$ cat config.mk
export PLATFORM = asap7
export DESIGN_NAME = uart_tx_frame_scheduler
export DESIGN_NICKNAME = d
export VERILOG_FILES = /design/src/rtl/uart_tx_frame_scheduler.sv
export SDC_FILE = /design/constraint.sdc
export NUM_CORES = 1
export LEC_CHECK = 0
export BUFFER_PORTS_ARGS = -buffer_cell BUFx2_ASAP7_75t_R
export CAP_MARGIN = 20
export CORE_MARGIN = 2
export CORE_UTILIZATION = 40
export CORNER = TC
export DETAILED_ROUTE_END_ITERATION = 8
export PLACE_DENSITY = 0.71
export SYNTH_ARGS = -nofsm -noshare
export SYNTH_HDL_FRONTEND = slang
export SYNTH_SLANG_ARGS = --single-unit
export TNS_END_PERCENT = 50
$ cat constraint.sdc
# times in ps, capacitances in fF
create_clock -name CLK -period 380 [get_ports CLK]
set_clock_uncertainty 10 [all_clocks]
set_input_delay 38 -clock CLK [delete_from_list [all_inputs] [get_ports CLK]]
set_output_delay 38 -clock CLK [all_outputs]
set_load 0.5 [all_outputs]
$ cat src/rtl/uart_tx_frame_scheduler.sv
// Arbitrates status and acknowledge frames onto one byte-wide UART TX core,
// sequencing header then payload through the start/busy handshake.
module uart_tx_frame_scheduler #(
  parameter logic        SEND_ON_CHANGE = 1'b0,
  parameter logic [31:0] CLKS_PER_SYNC  = 32'd1666666,
  parameter logic [7:0]  STATUS_HEADER  = 8'h53,
  parameter logic [7:0]  ACK_HEADER     = 8'h41
) (
  input  logic        CLK,
  input  logic        RST,
  input  logic [7:0]  leds,
  input  logic        ack_req,
  input  logic [7:0]  ack_code,
  input  logic        tx_busy,
  output logic        tx_start,
  output logic [7:0]  tx_data,
  output logic        frame_active,
  output logic        ack_overflow,
  output logic [15:0] frames_sent
);

  typedef enum logic [1:0] {IDLE, START, ACCEPT, DRAIN} state_t;

  state_t      state;
  logic        status_pending;
  logic        ack_pending;
  logic        phase;
  logic        src_ack;
  logic [31:0] sync_cnt;
  logic [7:0]  last_sent;
  logic [7:0]  payload;
  logic [7:0]  ack_latched;
  logic        sync_tick;
  logic        grant_ack;
  logic        grant_status;
  logic        change_req;

  assign sync_tick    = (CLKS_PER_SYNC != 32'd0) && (sync_cnt == CLKS_PER_SYNC - 32'd1);
  assign grant_ack    = (state == IDLE) && ack_pending;
  assign grant_status = (state == IDLE) && !ack_pending && status_pending;
  // The grant cycle compares against the snapshot being taken, not the stale last_sent.
  assign change_req   = SEND_ON_CHANGE && (leds != last_sent) && !grant_status;

  always_ff @(posedge CLK) begin
    if (RST) begin
      sync_cnt <= 32'd0;
    end else if (CLKS_PER_SYNC == 32'd0 || sync_tick) begin
      sync_cnt <= 32'd0;
    end else begin
      sync_cnt <= sync_cnt + 32'd1;
    end
  end

  always_ff @(posedge CLK) begin
    if (RST) begin
      status_pending <= 1'b0;
      ack_pending    <= 1'b0;
      ack_overflow   <= 1'b0;
    end else begin
      status_pending <= sync_tick | change_req | (status_pending & ~grant_status);
      if (ack_req && ack_pending) ack_overflow <= 1'b1;
      if (grant_ack) ack_pending <= 1'b0;
      else if (ack_req) ack_pending <= 1'b1;
    end
  end

  // Data-only registers: no reset needed, always written before use.
  always_ff @(posedge CLK) begin
    if (ack_req && !ack_pending) ack_latched <= ack_code;
    if (grant_ack) payload <= ack_latched;
    else if (grant_status) payload <= leds;
  end

  always_ff @(posedge CLK) begin
    if (RST) begin
      state        <= IDLE;
      tx_start     <= 1'b0;
      tx_data      <= 8'h00;
      frame_active <= 1'b0;
      frames_sent  <= 16'd0;
      phase        <= 1'b0;
      src_ack      <= 1'b0;
      last_sent    <= 8'h00;
    end else begin
      tx_start <= 1'b0;
      case (state)
        IDLE: begin
          if (grant_ack) begin
            src_ack      <= 1'b1;
            phase        <= 1'b0;
            frame_active <= 1'b1;
            state        <= START;
          end else if (grant_status) begin
            src_ack      <= 1'b0;
            phase        <= 1'b0;
            last_sent    <= leds;
            frame_active <= 1'b1;
            state        <= START;
          end
        end
        START: begin
          if (!tx_busy) begin
            tx_start <= 1'b1;
            tx_data  <= phase ? payload : (src_ack ? ACK_HEADER : STATUS_HEADER);
            state    <= ACCEPT;
          end
        end
        ACCEPT: begin
          if (tx_busy) state <= DRAIN;
        end
        DRAIN: begin
          if (!tx_busy) begin
            if (!phase) begin
              phase <= 1'b1;
              state <= START;
            end else begin
              frames_sent  <= frames_sent + 16'd1;
              frame_active <= 1'b0;
              state        <= IDLE;
            end
          end
        end
        default: state <= IDLE;
      endcase
    end
  end

endmodule

==> summary.txt, run 1 <==
Logic synthesis
  – Top FF cell, synth: DFFHQNx1
  – Flop and latch count out of synthesis: 81
  – Share of flip-flops with an asynchronous set or reset: 0
  – Syn_nets: 398
  – Synth Warn #: 1
  – Most common cell in the netlist: DFFHQNx1
  – Synth top area share: 0.465
  – Synth unique cells: 26
  – Synth area leader: DFFHQNx1
  – Post-synthesis sequential area ratio: 0.465
  – Mapped Area: 50.8 um2
  – Mean Syn Cell Area: 0.134 um2
  – Synth area leaders: DFFHQNx1, NAND2x1, AND3x1, OR3x1, INVx1
  – Cell count after synthesis: 378
  – Top cells by count, synth: DFFHQNx1, NAND2x1, INVx1

Cells and area
  – Area of the multi-input gates: 24.5 um2
  – Final #Nets: 461
  – Ant diodes: 0
  – Area added between synthesis and finish: 15.4%
  – Fillers: 650
  – Design Area, Final: 58.7 um2
  – Count of non-filler cells in the finished layout: 528
  – Sequential cell area: 23.6 um2
  – Share of layout cells above drive strength 1: 0.341

STA
  – Max Fclk: 2920 MHz
  – Crit path time final: 342 ps
  – RSZ-0062 raised after global routing: false
  – Pins Over Slew Limit: 0
  – Final setup violation count: 0
  – Slew HR: 0.501
  – Setup TNS: 0 ps
  – Final Hold Vio Count: 0
  – Worst slew pin tran: 160 ps
  – Period utilization: 0.900

Global route
  – Grt ovf: 0
  – Global Route Usage Sum: 0.0447
  – Vias in the first global route: 3089
  – Global-route wire length before repair: 1390 um
  – Largest net degree at the start of global routing: 24

Placed design
  – Area after DPL: 55.9 um2
  – GPL Wtd Cong: 0.523
  – PortBufs: 46
  – Placed insts: 497
  – Post-DP HPWL: 632 um

Clocking
  – Clock tree buffer depth: 2
  – Clock-pin slew on the worst setup and hold paths: 25 ps
  – CTS Buf Count: 9
  – Clk Latency, worst-skew pair: 65 ps
  – Sink Count: 81
  – H-tree levels: 3
  – CTS resizes: 0
  – CTS tree: built
  – CTS Root Cell: BUFx4

Floorplan
  – Initial core utilization: 0.411
  – Die Ht: 15.3 um
  – I/O pins: 47
  – Site Rows: 41
  – Core area: 124 um2
  – Die area: 233 um2
  – Die W: 15.3 um

Critical path
  – Worst Setup Start Kind: flop
  – Crit. End Element: flop
  – Critical path fanouts, max: 18
  – Worst reg2reg setup slack: 38 ps
  – CP Data Arrival Time: 393 ps
  – Critical path class: reg2reg
  – WP data required: 430 ps

Outcome
  – Outcome: finished, final reports clean

Route
  – WL per Instance: 1.60 um
  – Antenna-violating nets left: 0
  – Routed WL: 847 um
  – Iter 0 DRT Violations: 89
  – DR WL M4: 49 um
  – Pre-Repair DR Iteration Count: 3
  – DR DRC count: 0
  – M3 wire len: 373 um
  – M2 wire length: 364 um
  – Max Used Layer: M5
  – Total number of vias: 3314
  – Post-DR vias/cell: 6.28

Power and ir drop
  – Leakage: 53.1 nW
  – Cell Pwr Density: 8410 mW/mm2
  – VDD IR max: 4.75 mV

Job
  – Max-Cap Viols: 0

Worst hold path
  – Worst min path class: in2reg
kinds of logic after synthesis:
kind of cell	after synthesis	share of synthesized area
buffers and inverters	52	0.0539
AO/OA/AOI/OAI	58	0.131
XOR/XNOR	12	0.0379
flip-flops	81	0.465
AND/OR/NAND/NOR	175	0.312
timing repair:
item                                   4_1_cts  5_1_grt
hold buffers                                10        5
endpoints found under the hold margin       16        5
setup buffers                                0        0
critical path: stages (launching register included):
cell and delay (ps):
DFFHQNx1 73, AND4x1 36, AND5x1 42, AND5x1 44, NOR2x1 46, BUFx3 51
AND2x2 29
routing by layer:
| layer | GRT usage | vias up |
|---|---|---|
| M1 | - | 1415 |
| M5 | 0.0240 | 0 |
| M4 | 0.0143 | 44 |
| M7 | 0 | - |
| M3 | 0.0793 | 124 |
| M2 | 0.103 | 1731 |
| M6 | 0 | 0 |
report_power, final:
part           switching (W)  internal (W)  leakage, nW
Combinational      0.0000237     0.0000248         33.1
Sequential         0.0000116      0.000276         17.9
Clock              0.0000917     0.0000655         2.05
flip-flops by register name (all words and copies together), names as in the netlist:
register and cells:
ack_latched 8, ack_overflow 1, ack_pending 1, frame_active 1
frames_sent 16, payload 8, phase 1, src_ack 1
state 2, status_pending 1, sync_cnt 32, tx_data 8
tx_start 1
placed cells by master, fill, tap and decap left out, drive strengths merged:
cell type  synthesis  layout
AND2              19      19
AOI211             4       4
INV               39      44
OR3               25      25
XNOR2              4       4
OR5                7       7
OAI21              9       9
NOR2              10      10
OA21              16      16
OR2               11      11
NAND2             46      46
AND3              36      36
BUF               13      76
AOI22              1       1
AO221              1       1
XOR2               8       8
OA211             12      12
OR4               14      14
AOI21             10      10
DFFHQN            81      81
AND5               3       3
AND4               4       4
AO21               5       5
layout make-up:
class | count | share of cell area
flip-flops and latches | 81 | 0.402
multi-input cells | 245 | 0.417
inverters | 39 | 0.0291
repair buffers | 65 | 0.0817
clock buffers | 11 | 0.0211
clock inverters | 5 | 0.00770
well taps | 82 | 0.0407
worst paths after layout:
check | cells past startpoint | endpoint | start
worst min register to register | 1 | payload[2]$_DFFE_PP_ | payload[2]$_DFFE_PP_
worst min-delay path | 3 | ack_latched[3]$_DFFE_PP_ | ack_code[3]
worst max-delay path | 6 | sync_cnt[21]$_SDFF_PP0_ | sync_cnt[22]$_SDFF_PP0_
worst max register to register | 6 | sync_cnt[21]$_SDFF_PP0_ | sync_cnt[22]$_SDFF_PP0_
stage by stage:
stage	utilization	setup slack (ps)	total power (W)	hold WS, ps
after global routing	0.474	30.2	0.000508	0.0100
after CTS	0.471	40.4	0.000495	0.286
after floorplan	-	58.7	0.000336	38.8
final	0.474	37.8	0.000493	2.80
after detailed placement	0.452	45.0	0.000345	42.8
after global placement	0.452	49.8	0.000344	42.2
No activity file was read; power rests on OpenSTA's default activity.
==> inputs of run 2 (changes only) <==
--- a/config.mk
+++ b/config.mk
@@ -12,6 +12,7 @@
 export CORNER = TC
 export DETAILED_ROUTE_END_ITERATION = 8
 export PLACE_DENSITY = 0.71
+export RECOVER_POWER = 100
 export SYNTH_ARGS = -nofsm -noshare
 export SYNTH_HDL_FRONTEND = slang
 export SYNTH_SLANG_ARGS = --single-unit
==> run 2 against run 1 <==
Final cell count did not move. Die area did not move. Sequential cell count did not move. Routed wire length fell by 0.12%. Hold slack did not move. Combinational power barely moved. Setup slack got worse by 11 ps. Via count barely moved. Cell area barely moved. Sequential power barely moved. Critical endpoint unchanged. Largest cell class unchanged. Highest routed layer unchanged.
==> summary.txt, run 2 (synthesized netlist as in run 1, its figures left out) <==
Floorplan
  – I/O pins: 47
  – Initial core utilization: 0.411
  – Die Ht: 15.3 um
  – Die W: 15.3 um
  – Site Rows: 41
  – Core area: 124 um2
  – Die area: 233 um2

Clocking
  – H-tree levels: 3
  – CTS Buf Count: 9
  – Postcts setup bufs: 0
  – CTS tree: built
  – Clock-pin slew on the worst setup and hold paths: 25 ps
  – CTS resizes: 0
  – Sink Count: 81
  – Clk Latency, worst-skew pair: 65 ps
  – Clock tree buffer depth: 2
  – CTS Root Cell: BUFx4

Route
  – Total number of vias: 3316
  – DR DRC count: 0
  – Antenna-violating nets left: 0
  – WL per Instance: 1.60 um
  – Iter 0 DRT Violations: 91
  – Pre-Repair DR Iteration Count: 3
  – Routed WL: 846 um
  – Post-DR vias/cell: 6.28

Cells and area
  – Largest Register: sync_cnt
  – Top Registers: sync_cnt (32), frames_sent (16)
  – Max reg flops: 32
  – Final #Nets: 461
  – Ant diodes: 0
  – Most common cell after layout, fill and taps aside: DFFHQNx1
  – Most frequent cells in the layout: DFFHQNx1, BUFx2, NAND2x1, INVx1, AND3x1
  – Share of layout cells above drive strength 1: 0.341
  – Area added between synthesis and finish: 15.3%
  – Layout Utilization: 0.474

STA
  – Max Fclk: 2830 MHz
  – Post-route setup slack: 26.7 ps
  – Slew HR: 0.501
  – Final setup violation count: 0
  – Crit path time final: 353 ps
  – RSZ-0062 raised after global routing: false
  – Setup TNS: 0 ps
  – Period utilization: 0.930
  – Final Hold Vio Count: 0
  – Worst slew pin tran: 160 ps
  – Pins Over Slew Limit: 0

Job
  – Max-Cap Viols: 0

Global route
  – Grt ovf: 0
  – Vias in the first global route: 3089
  – Global Route Usage Sum: 0.0447
  – Global-route wire length before repair: 1390 um
  – Largest net degree at the start of global routing: 24

Outcome
  – Outcome: finished, final reports clean

Critical path
  – Worst reg2reg setup slack: 27 ps
  – Critical path fanouts, max: 18
  – CP Data Arrival Time: 404 ps
  – Critical path class: reg2reg
  – WP data required: 430 ps
  – Crit. End Element: flop
  – Worst Setup Start Kind: flop

Placed design
  – Post-DP HPWL: 632 um
  – Post-Place Worst Slack: 45.0 ps
  – PortBufs: 46
  – GPL Wtd Cong: 0.523

Worst hold path
  – Worst min path class: in2reg

Power and ir drop
  – Leakage: 53.0 nW
  – Design Power: 0.000493 W
  – VDD IR max: 4.75 mV
  – Cell Pwr Density: 8410 mW/mm2
[run 2: cell types whose count changed in the layout (fill, tap and decap cells not counted)]
cell   before  now
BUFx2      61   64
BUFx3       4    1
[run 2: cell type report]
type / instances / area (um2)
fillers: 652 / 65.1
repair buffers: 65 / 4.75
clock inverters: 5 / 0.452
well taps: 82 / 2.39
multi-input cells: 245 / 24.5
flip-flops and latches: 81 / 23.6
inverters: 39 / 1.71
clock buffers: 11 / 1.24
[run 2: worst max-delay path, stage by stage (launching register included)]
cell,delay [ps]
DFFHQNx1,73
AND4x1,36
AND5x1,42
AND5x1,44
NOR2x1,45
BUFx2,59
AND2x2,33
[run 2: worst paths after layout]
check,cells past startpoint,end,start
worst min-delay path,3,ack_latched[3]$_DFFE_PP_,ack_code[3]
worst min register to register,1,payload[2]$_DFFE_PP_,payload[2]$_DFFE_PP_
worst max-delay path,6,sync_cnt[21]$_SDFF_PP0_,sync_cnt[22]$_SDFF_PP0_
worst max register to register,6,sync_cnt[21]$_SDFF_PP0_,sync_cnt[22]$_SDFF_PP0_
[run 2: timing repair]
action,4_1_cts,5_1_grt
endpoints found under the setup margin,0,0
hold buffers,10,5
hold endpoints to repair,16,5
[run 2: stage by stage]
step,area (um2),hold WS [ps],std cells
6_report,58.6,2.80,528
5_1_grt,58.6,0.0100,528
4_1_cts,58.3,0.286,523
3_5_place_dp,55.9,42.8,497
3_3_place_gp,55.9,42.2,497
2_1_floorplan,50.8,38.8,378
[run 2: routing by layer]
metal,GRT usage,vias up,routed length [um]
M1,-,1415,-
M2,0.103,1730,363
M3,0.0793,127,372
M4,0.0143,44,51
M5,0.0240,0,59
M6,0,0,0
M7,0,-,0
[run 2: power breakdown]
part	total (W)	leakage [nW]	internal, W	switching [W]
sequential	0.000288	17.9	0.000276	0.0000116
clock	0.000157	2.05	0.0000655	0.0000917
combinational	0.0000482	33.0	0.0000245	0.0000237
total	0.000493	53.0	0.000366	0.000127
==> inputs of run 3 (changes only) <==
--- a/config.mk
+++ b/config.mk
@@ -11,7 +11,7 @@
 export CORE_UTILIZATION = 40
 export CORNER = TC
 export DETAILED_ROUTE_END_ITERATION = 8
-export PLACE_DENSITY = 0.71
+export PLACE_DENSITY = 0.63
 export RECOVER_POWER = 100
 export SYNTH_ARGS = -nofsm -noshare
 export SYNTH_HDL_FRONTEND = slang
==> run 3 against run 2 <==
Combinational power is 2% higher. Global-route usage is 0.12 points higher. Sequential share of layout area is 0.42 points lower. Largest cell class unchanged.
==> summary.txt, run 3 (synthesized netlist as in run 1, its figures left out) <==
Outcome
  – Outcome: finished, final reports clean

STA
  – Setup TNS: 0 ps
  – Final hold slack: 5.08 ps
  – Final Hold Vio Count: 0
  – Period utilization: 0.907
  – Slew HR: 0.513
  – Crit path time final: 345 ps
  – RSZ-0062 raised after global routing: false
  – Post-route setup slack: 35.4 ps
  – Worst slew pin tran: 156 ps
  – Max Fclk: 2900 MHz
  – Pins Over Slew Limit: 0
  – Final setup violation count: 0

Power and ir drop
  – Sw frac: 0.228
  – Power share of the sequential group: 0.558
  – Cell Pwr Density: 8700 mW/mm2
  – Psw: 0.000118 W
  – VDD IR max: 4.51 mV
  – Combinational share of power: 0.096
  – Clock share of power: 0.346
  – Leakage: 53.7 nW
  – Internal power: 0.000398 W

Placed design
  – Post-Place Worst Slack: 45.4 ps
  – PortBufs: 46
  – Post-DP HPWL: 630 um
  – GPL Wtd Cong: 0.516

Global route
  – Largest net degree at the start of global routing: 33
  – Grt ovf: 0
  – Vias in the first global route: 3137
  – Global Route Usage Sum: 0.0459
  – Global-route wire length before repair: 1400 um

Cells and area
  – Top Registers: sync_cnt (32), frames_sent (16)
  – Ant diodes: 0
  – Sequential cell area: 23.6 um2
  – Largest Register: sync_cnt
  – Area of the multi-input gates: 24.5 um2
  – Area added between synthesis and finish: 16.5%
  – Max reg flops: 32
  – Share of layout cells above drive strength 1: 0.347
  – Layout Utilization: 0.479
  – Final #Nets: 465
  – Most frequent cells in the layout: DFFHQNx1, BUFx2, NAND2x1, INVx1, AND3x1
  – Most common cell after layout, fill and taps aside: DFFHQNx1
  – Fillers: 648

Route
  – WL per Instance: 1.60 um
  – DR DRC count: 0
  – Post-DR vias/cell: 6.19
  – Pre-Repair DR Iteration Count: 3
  – Antenna-violating nets left: 0
  – Total number of vias: 3295
  – Routed WL: 853 um
  – M2 wire length: 370 um
  – Iter 0 DRT Violations: 50
  – DR WL M4: 44 um
  – M3 wire len: 378 um
  – Max Used Layer: M5

Clocking
  – CTS Buf Count: 9
  – Clk Latency, worst-skew pair: 63 ps
  – CTS tree: built
  – Clock-pin slew on the worst setup and hold paths: 23 ps
  – CTS Root Cell: BUFx4
  – H-tree levels: 3
  – Clock tree buffer depth: 2
  – Sink Count: 81
  – CTS resizes: 0

Critical path
  – Critical path class: reg2reg
  – Critical path fanouts, max: 32
  – Worst Setup Start Kind: flop
  – CP Data Arrival Time: 393 ps
  – WP data required: 428 ps
  – Crit. End Element: flop

Floorplan
  – Die Ht: 15.3 um
  – I/O pins: 47
  – Initial core utilization: 0.411
  – Core area: 124 um2
  – Site Rows: 41
  – Die W: 15.3 um
  – Die area: 233 um2

Worst hold path
  – Worst min path class: in2reg

Job
  – Max-Cap Viols: 0
run 3: cell count changes in the layout (fill, tap and decap cells not counted):
cell,change
BUFx2,+7
BUFx24,+1
BUFx4f,+1
INVx3,-2
INVx5,-3
run 3: critical path, cell delays in order (launching register included):
cell      delay [ps]
DFFHQNx1          73
AND4x1            36
AND5x1            42
AND5x1            45
NOR2x1            12
BUFx2             58
OA211x2           63
run 3: what timing repair did:
item                                   in CTS  in global routing
hold buffers                               10                  8
endpoints found under the hold margin      13                  8
setup buffers                               0                  0
run 3: power by group through the flow:
stage	registers [W]	clock network, W	logic [W]
2_1_floorplan	0.000298	0	0.0000381
3_3_place_gp	0.000298	0	0.0000464
3_5_place_dp	0.000299	0	0.0000470
4_1_cts	0.000288	0.000182	0.0000489
5_1_grt	0.000289	0.000191	0.0000525
6_report	0.000288	0.000179	0.0000494
run 3: metal layers:
metal	track usage	vias up
M1	-	1423
M2	0.107	1714
M3	0.0796	111
M4	0.0147	47
M5	0.0260	0
M6	0	0
M7	0	-
run 3: worst paths after layout:
check                                from                      end  slack [ps]  depth (start not counted)
hold reg to reg      payload[1]$_DFFE_PP_     payload[1]$_DFFE_PP_          42                          1
hold / removal                    leds[7]     payload[7]$_DFFE_PP_           5                          4
setup / recovery  sync_cnt[22]$_SDFF_PP0_  sync_cnt[17]$_SDFF_PP0_          35                          6
setup reg to reg  sync_cnt[22]$_SDFF_PP0_  sync_cnt[17]$_SDFF_PP0_          35                          6
run 3: cell type report:
| cell class | instances | share of cell area |
|---|---|---|
| inverter | 39 | 0.0288 |
| timing repair buffer | 69 | 0.0851 |
| multi-input combinational | 245 | 0.413 |
| tap | 82 | 0.0404 |
| sequential | 81 | 0.399 |
| clock buffer | 16 | 0.0340 |
run 3: through the flow:
stage               total power, W  cells  area [um2]
finish                    0.000516    532        59.3
detailed placement        0.000346    498        56.0
global placement          0.000345    498        56.0
global route              0.000532    532        59.3
CTS                       0.000519    524        58.8
floorplan                 0.000336    378        50.8
